File: config.mk
export PLATFORM = ihp-sg13g2
export DESIGN_NAME = subparser_arg_sequencer
export DESIGN_NICKNAME = d
export VERILOG_FILES = /design/src/rtl/subparser_arg_sequencer.sv
export SDC_FILE = /design/constraint.sdc
export NUM_CORES = 1
export LEC_CHECK = 0
export BUFFER_PORTS_ARGS = -buffer_cell sg13g2_buf_1
export CORE_ASPECT_RATIO = 1.4
export CORE_MARGIN = 22
export CORE_UTILIZATION = 31
export CTS_CLUSTER_SIZE = 5
export DETAILED_ROUTE_END_ITERATION = 16
export GPL_ROUTABILITY_DRIVEN = 0
export SYNTH_ARGS = -nofsm -noshare
export SYNTH_HDL_FRONTEND = slang
export SYNTH_SLANG_ARGS = --single-unit
File: constraint.sdc
create_clock -name clk -period 1.65 [get_ports clk]
set_input_delay 0.0825 -clock clk [delete_from_list [all_inputs] [get_ports clk]]
set_output_delay 0.0825 -clock clk [all_outputs]
set_load 0.005 [all_outputs]
File: src/rtl/subparser_arg_sequencer.sv
// rtl/subparser_arg_sequencer.sv - sequences one argument subparser through N parses
// and lends it the shared byte reader only while a parse is in flight.
module subparser_arg_sequencer #(
  parameter int MAX_ARGS  = 4,
  parameter int ARG_WIDTH = 16,
  parameter int CNT_WIDTH = $clog2(MAX_ARGS + 1)
) (
  input  logic                          clk,
  input  logic                          reset,
  input  logic                          trigger,
  input  logic [CNT_WIDTH-1:0]          num_args,
  output logic                          rdy,
  output logic                          done,
  output logic                          success,
  output logic                          newline,
  output logic [CNT_WIDTH-1:0]          args_parsed,
  output logic [MAX_ARGS*ARG_WIDTH-1:0] args,
  output logic                          arg_trigger,
  input  logic                          arg_rdy,
  input  logic                          arg_done,
  input  logic                          arg_success,
  input  logic                          arg_newline,
  input  logic [ARG_WIDTH-1:0]          arg_value,
  input  logic                          arg_rd_trigger,
  output logic                          arg_rd_done,
  output logic                          arg_rd_rdy,
  output logic                          arg_is_empty,
  output logic                          rd_trigger,
  input  logic                          rd_done,
  input  logic                          rd_rdy,
  input  logic                          is_empty
);

  localparam logic [CNT_WIDTH-1:0] MAX_CNT = CNT_WIDTH'(MAX_ARGS);

  typedef enum logic [2:0] {
    IDLE      = 3'd0,
    WAIT_RDY  = 3'd1,
    TRIG      = 3'd2,
    WAIT_DONE = 3'd3,
    FINISH    = 3'd4
  } state_t;

  state_t state, state_next;
  logic [CNT_WIDTH-1:0] count;
  logic [CNT_WIDTH-1:0] next_idx;
  logic                 last_arg;

  assign next_idx = args_parsed + CNT_WIDTH'(1);
  assign last_arg = (next_idx == count);

  always_ff @(posedge clk) begin
    if (reset) state <= IDLE;
    else       state <= state_next;
  end

  always_comb begin
    state_next = state;
    case (state)
      IDLE: begin
        if (trigger) begin
          if (num_args == '0 || num_args > MAX_CNT) state_next = FINISH;
          else                                     state_next = WAIT_RDY;
        end
      end
      WAIT_RDY:  if (arg_rdy) state_next = TRIG;
      TRIG:      state_next = WAIT_DONE;
      WAIT_DONE: begin
        if (arg_done) begin
          // Only a clean, non-final, non-newline parse loops back for more.
          if (arg_success && !last_arg && !arg_newline) state_next = WAIT_RDY;
          else                                          state_next = FINISH;
        end
      end
      FINISH:    state_next = IDLE;
      default:   state_next = IDLE;
    endcase
  end

  always_comb begin
    rdy          = (state == IDLE);
    done         = (state == FINISH);
    arg_trigger  = (state == TRIG);
    rd_trigger   = 1'b0;
    arg_rd_done  = 1'b0;
    arg_rd_rdy   = 1'b0;
    arg_is_empty = 1'b0;
    if (state == WAIT_DONE) begin
      rd_trigger   = arg_rd_trigger;
      arg_rd_done  = rd_done;
      arg_rd_rdy   = rd_rdy;
      arg_is_empty = is_empty;
    end
  end

  always_ff @(posedge clk) begin
    if (reset) begin
      count       <= '0;
      args_parsed <= '0;
      success     <= 1'b0;
      newline     <= 1'b0;
      args        <= '0;
    end else if (state == IDLE && trigger) begin
      count       <= num_args;
      args_parsed <= '0;
      success     <= (num_args == '0);
      newline     <= 1'b0;
      args        <= '0;
    end else if (state == WAIT_DONE && arg_done) begin
      if (arg_success) begin
        for (int k = 0; k < MAX_ARGS; k++) begin
          if (args_parsed == k[CNT_WIDTH-1:0]) args[k*ARG_WIDTH +: ARG_WIDTH] <= arg_value;
        end
        args_parsed <= next_idx;
        if (last_arg) begin
          success <= 1'b1;
          newline <= arg_newline;
        end else if (arg_newline) begin
          success <= 1'b0;
          newline <= 1'b1;
        end
      end else begin
        success <= 1'b0;
        newline <= arg_newline;
      end
    end
  end

endmodule

Word-level counts from Yosys, hierarchy flattened:

Cells that the tools add are included.

* multiply operators: 0
* divide/modulo/power cells: 0
* reduce and logical (&&, ||, !) cells: 20
* bitwise gates (word level): 0
* multiplexer cells: 18
* shift operators: 0
* equal/unequal tests: 13
* order comparisons: 1
* add/subtract/negate cells: 1

Operator list (number)
* 3-bit 2-to-1 mux: 5
* 3-bit AND reduction: 5
* 3-bit by 2-bit == test with 1-bit output (second input constant): 4
* 1-bit 2-to-1 mux: 12
* 3-bit one-hot mux with 4 select lines: 1
* 3-bit zero test: 3
* 3-bit by 1-bit == test with 1-bit output (second input constant): 2
* 2-bit != test (second input constant): 3
* 2-bit AND reduction: 3
* 1-bit logical AND: 4
* 4-bit by 1-bit != test with 1-bit output (second input constant): 1
* 3-bit by 1-bit adder with 3-bit output (second input constant): 1
* 3-bit == test: 1
* 3-bit == test (second input constant): 1
* 3-bit > comparator (second input constant): 1
* 3-bit by 1-bit != test with 1-bit output (second input constant): 1
* 1-bit zero test: 2
* 2-bit nonzero test: 1
* 2-bit OR reduction: 1
* 1-bit logical OR: 1

* bits of input ports: 30
* memory bits (read-only): 0
* register bits after elaboration: 75
* output and inout port bits: 76
* memories kept: 0
* RAM bits: 0
* bits in latches: 0

Longest topological paths before layout:

* depth after elaboration: 8
* depth in mapped cells: 8
* gate-level depth less buffers: 5

Least setup slack after synthesis:

OpenSTA, ideal clock, no wires.

* path type: reg2reg
* start: reg state[1]
* end: reg args[27]
* slack: 559 ps
* arrival: 968 ps
* stages on the path, launching flop included: 8
* path buffers: 2
* required time: 1527 ps
* path through: dfrbpq_1 -> nand3b_1 -> nor4_2 -> nand3b_1 -> buf_4 -> buf_8 -> nand3_1 -> o21ai_1

* longest elaborated chain between the ends: 3
* elaborated cells on any way between the ends: 6
* classes of those cells: eq/ne: 1; reduce/logical: 5

RTL lines
* start: declaration: line 44 `state_t state, state_next;`
* start signal: assignment: line 54 `else state <= state_next;`
* 3-bit by 2-bit == test with 1-bit output / 3-bit zero test (equally long branches): line 109, 103
* 1-bit logical AND (on tied branches): line 109, 103
* 3-bit AND reduction (no line) / 2-bit OR reduction (equally long branches)
* end signal: indexed assignment: line 112 `if (args_parsed == k[CNT_WIDTH-1:0]) args[k*ARG_WIDTH +: ARG_WIDTH] <= arg_value;`
* end: declaration: line 17 `output logic [MAX_ARGS*ARG_WIDTH-1:0] args,`

Several ways; a longest one is shown, not always the timed one.
A chain may end at the register's enable or synchronous reset.

Final worst setup path:

* start: reg state[1]
* end: reg args[62]

The elaborated chain is that of the path after synthesis.

==> results_dict.tcl <==
set metrics [dict create \
    wl_um 14300 \
    yosysTopAreaCell "dfrbpq_1" \
    cts-buffers-inserted 17 \
    ys_warn_count 1 \
    routed-wl-metal3_um 6520 \
    period_share_pct 90.0 \
    grt_max_degree 17 \
    whs_path_depth 3 \
    dr_wl_metal4_um 92 \
    htree_levels 4 \
    r2r-start "state[1]$_SDFFE_PP0P_" \
    post-place-ws_ns 0.189 \
    ys_ff_latch 75 \
    track_usage_pct 5.82 \
    finClkSkew_ns 0.00387 \
    wl_metal2_um 7690 \
    die_area_mm2 0.0343 \
    crit_chain "nand3b_1, nor4_2, nand3_1, buf_1, buf_1, nand3_1, o21ai_1" \
    grt_pass1_vias 2995 \
    port_buffers 105 \
    tap_cells 0 \
    cp_max_fo 8 \
    synth_top_area_share_pct 59.9 \
    start_util_pct 31.9 \
    final_common_cell "buf_1" \
    drv_cap 0 \
    cts_resized 0 \
    ir_worst_vdd_v 0.0192 \
    worstPathRequired_ns 1.82 \
    holdPathEnd "args[1]$_SDFFE_PP0P_" \
    ant_nets 0 \
    finalHoldViolCount 0 \
    worstReg2RegEnd "args[62]$_SDFFE_PP0P_" \
    highest_layer "Metal4" \
    hold_start "arg_value[1]" \
    synth_area_leaders "dfrbpq_1 60%, o21ai_1 10%, nand3_1 9.8%" \
    cts_num_sinks 75 \
    cts.hold.buffers_added 3 \
    grt_pass1_wl_um 21600 \
    violations "max-fanout violations" \
    nets 576 \
    finalNonFillerCells 549 \
    cts_root_buffer "buf_8" \
    clk_latency_ns 0.29 \
    worst_r2r_path_depth 7 \
    max_slew.worst_pin.slew_ns 0.212 \
    regToRegSetupSlack_ns 0.17 \
    cp_data_arrival_time_ns 1.65 \
    cp_slowest_cell "dfrbpq_1" \
    cts_setup_buffers 0 \
    synthToLayoutAreaGrowth_pct 34.6 \
    drt_iter0_markers 133 \
    slowest_delay_ns 0.26 \
    place_inst 524 \
    slew_headroom_pct 91.5 \
    setup_viol 0 \
    fp.coreArea_mm2 0.0193 \
    synth_area_per_cell_um2 18.8 \
    final_cell_mix "144 x buf_1, 75 x dfrbpq_1, 75 x tiehi, 69 x o21ai_1, 66 x nand3_1" \
    synth_cell_types 29 \
    wl_per_cell_um 26.0 \
    clk_path_buf_depth 2 \
    outcome "finished, violations left" \
    dr.pass1.iters 4 \
    synthesis.area_mm2 0.00614 \
    drive_gt1_share_pct 4.92 \
    netlist_instances 326 \
    diodes 0 \
    dr_total_vias 2874 \
    power.total_uw 4820 \
    finalMaxSlewViolations 0 \
    finalSetupTns_ns 0 \
    critical_path_class "flop to flop" \
    antenna_found_initial 0 \
    tritoncts "built" \
    die_w_um 163 \
    drv_fanout 1 \
    hold_class "input port to flop" \
    power_density_mw_per_mm2 584 \
    end_kind "flop" \
    gr-total-overflow 0 \
    vias_per_cell 5.23 \
    drc 0 \
    period_minus_slack_ns 1.48 \
    rsz0062_at_grt "false" \
    holdWs_ns 0.0221 \
    rows 43 \
    finalWorstSetupSlack_ns 0.165 \
    fmax_ghz 0.674 \
    startpoint_type "flop" \
    path_clk_slew_ns 0.03 \
    leakage_uw 0.726 \
    dieHeight_um 210 \
    io_pins 106 \
    dpl.hpwl_um 11800 \
    ys_seq_area_share_pct 59.9 \
]
[layer usage]
metal   vias up  track usage [%]
Metal1     1585                -
Metal2     1264             14.5
Metal3       25             9.30
Metal4        0                0
Metal5        -                0
[cell usage after synthesis]
library cell	number
dfrbpq_1	75
nor4_1	3
nand2b_1	4
mux2_1	1
xor2_1	2
nor3_2	1
or2_1	1
nand3b_1	5
nor2_1	7
buf_4	3
or3_1	2
o21ai_1	69
a21oi_1	9
a221oi_1	4
tiehi	1
xnor2_1	1
buf_1	3
nand2_1	25
buf_2	11
nor4_2	1
buf_8	10
nand3_1	66
inv_1	7
and2_1	7
a21o_1	2
nand4_1	1
nor3_1	2
and3_1	2
nand2_2	1
[critical path, delay by kind of cell (launching register included)]
kind / cells / cell delay, ns
AND/OR/NAND/NOR: 4 / 0.71
buffers and inverters: 2 / 0.34
flip-flops: 1 / 0.26
AO/OA/AOI/OAI: 1 / 0.05
[flip-flops by register name (all words and copies together), names as in the netlist]
| register | flops |
|---|---|
| newline | 1 |
| args_parsed | 3 |
| success | 1 |
| args | 64 |
| state | 3 |
| count | 3 |
[report_power, final]
part / switching (uW) / internal, uW
Clock: 602 / 1460
Sequential: 12.2 / 2490
Combinational: 170 / 90.6
Total: 784 / 4040
[worst max-delay path by stage]
stage / startpoint / endpoint
5_1_grt: state[1]$_SDFFE_PP0P_ / args[59]$_SDFFE_PP0P_
3_5_place_dp: state[1]$_SDFFE_PP0P_ / args[62]$_SDFFE_PP0P_
4_1_cts: state[1]$_SDFFE_PP0P_ / args[62]$_SDFFE_PP0P_
2_1_floorplan: state[1]$_SDFFE_PP0P_ / args[27]$_SDFFE_PP0P_
3_3_place_gp: state[1]$_SDFFE_PP0P_ / args[60]$_SDFFE_PP0P_
6_report: state[1]$_SDFFE_PP0P_ / args[62]$_SDFFE_PP0P_
[final cells by class]
| type | instances | area (um^2) |
|---|---|---|
| Clock buffer | 17 | 749 |
| Clock inverter | 5 | 27.2 |
| Fill cell | 1206 | 11000 |
| Inverter | 7 | 38.1 |
| Multi-Input combinational cell | 216 | 2020 |
| Sequential cell | 75 | 3670 |
| Tie cell | 75 | 544 |
| Timing Repair Buffer | 154 | 1210 |
[stage by stage]
step	util (%)	cell area (um^2)
2_1_floorplan	-	6680
3_3_place_gp	38.6	7440
3_5_place_dp	38.6	7440
4_1_cts	42.9	8260
5_1_grt	42.9	8260
6_report	42.9	8260
[kinds of logic after synthesis]
group | count (synthesis) | synth area share, %
xor+xnor | 3 | 0.709
mux | 1 | 0.296
compound gates | 84 | 12.9
simple gates | 128 | 19.0
flops | 75 | 59.9
buf+inv | 34 | 7.15
other cells | 1 | 0.118
Power figures use the tool's default switching activity.
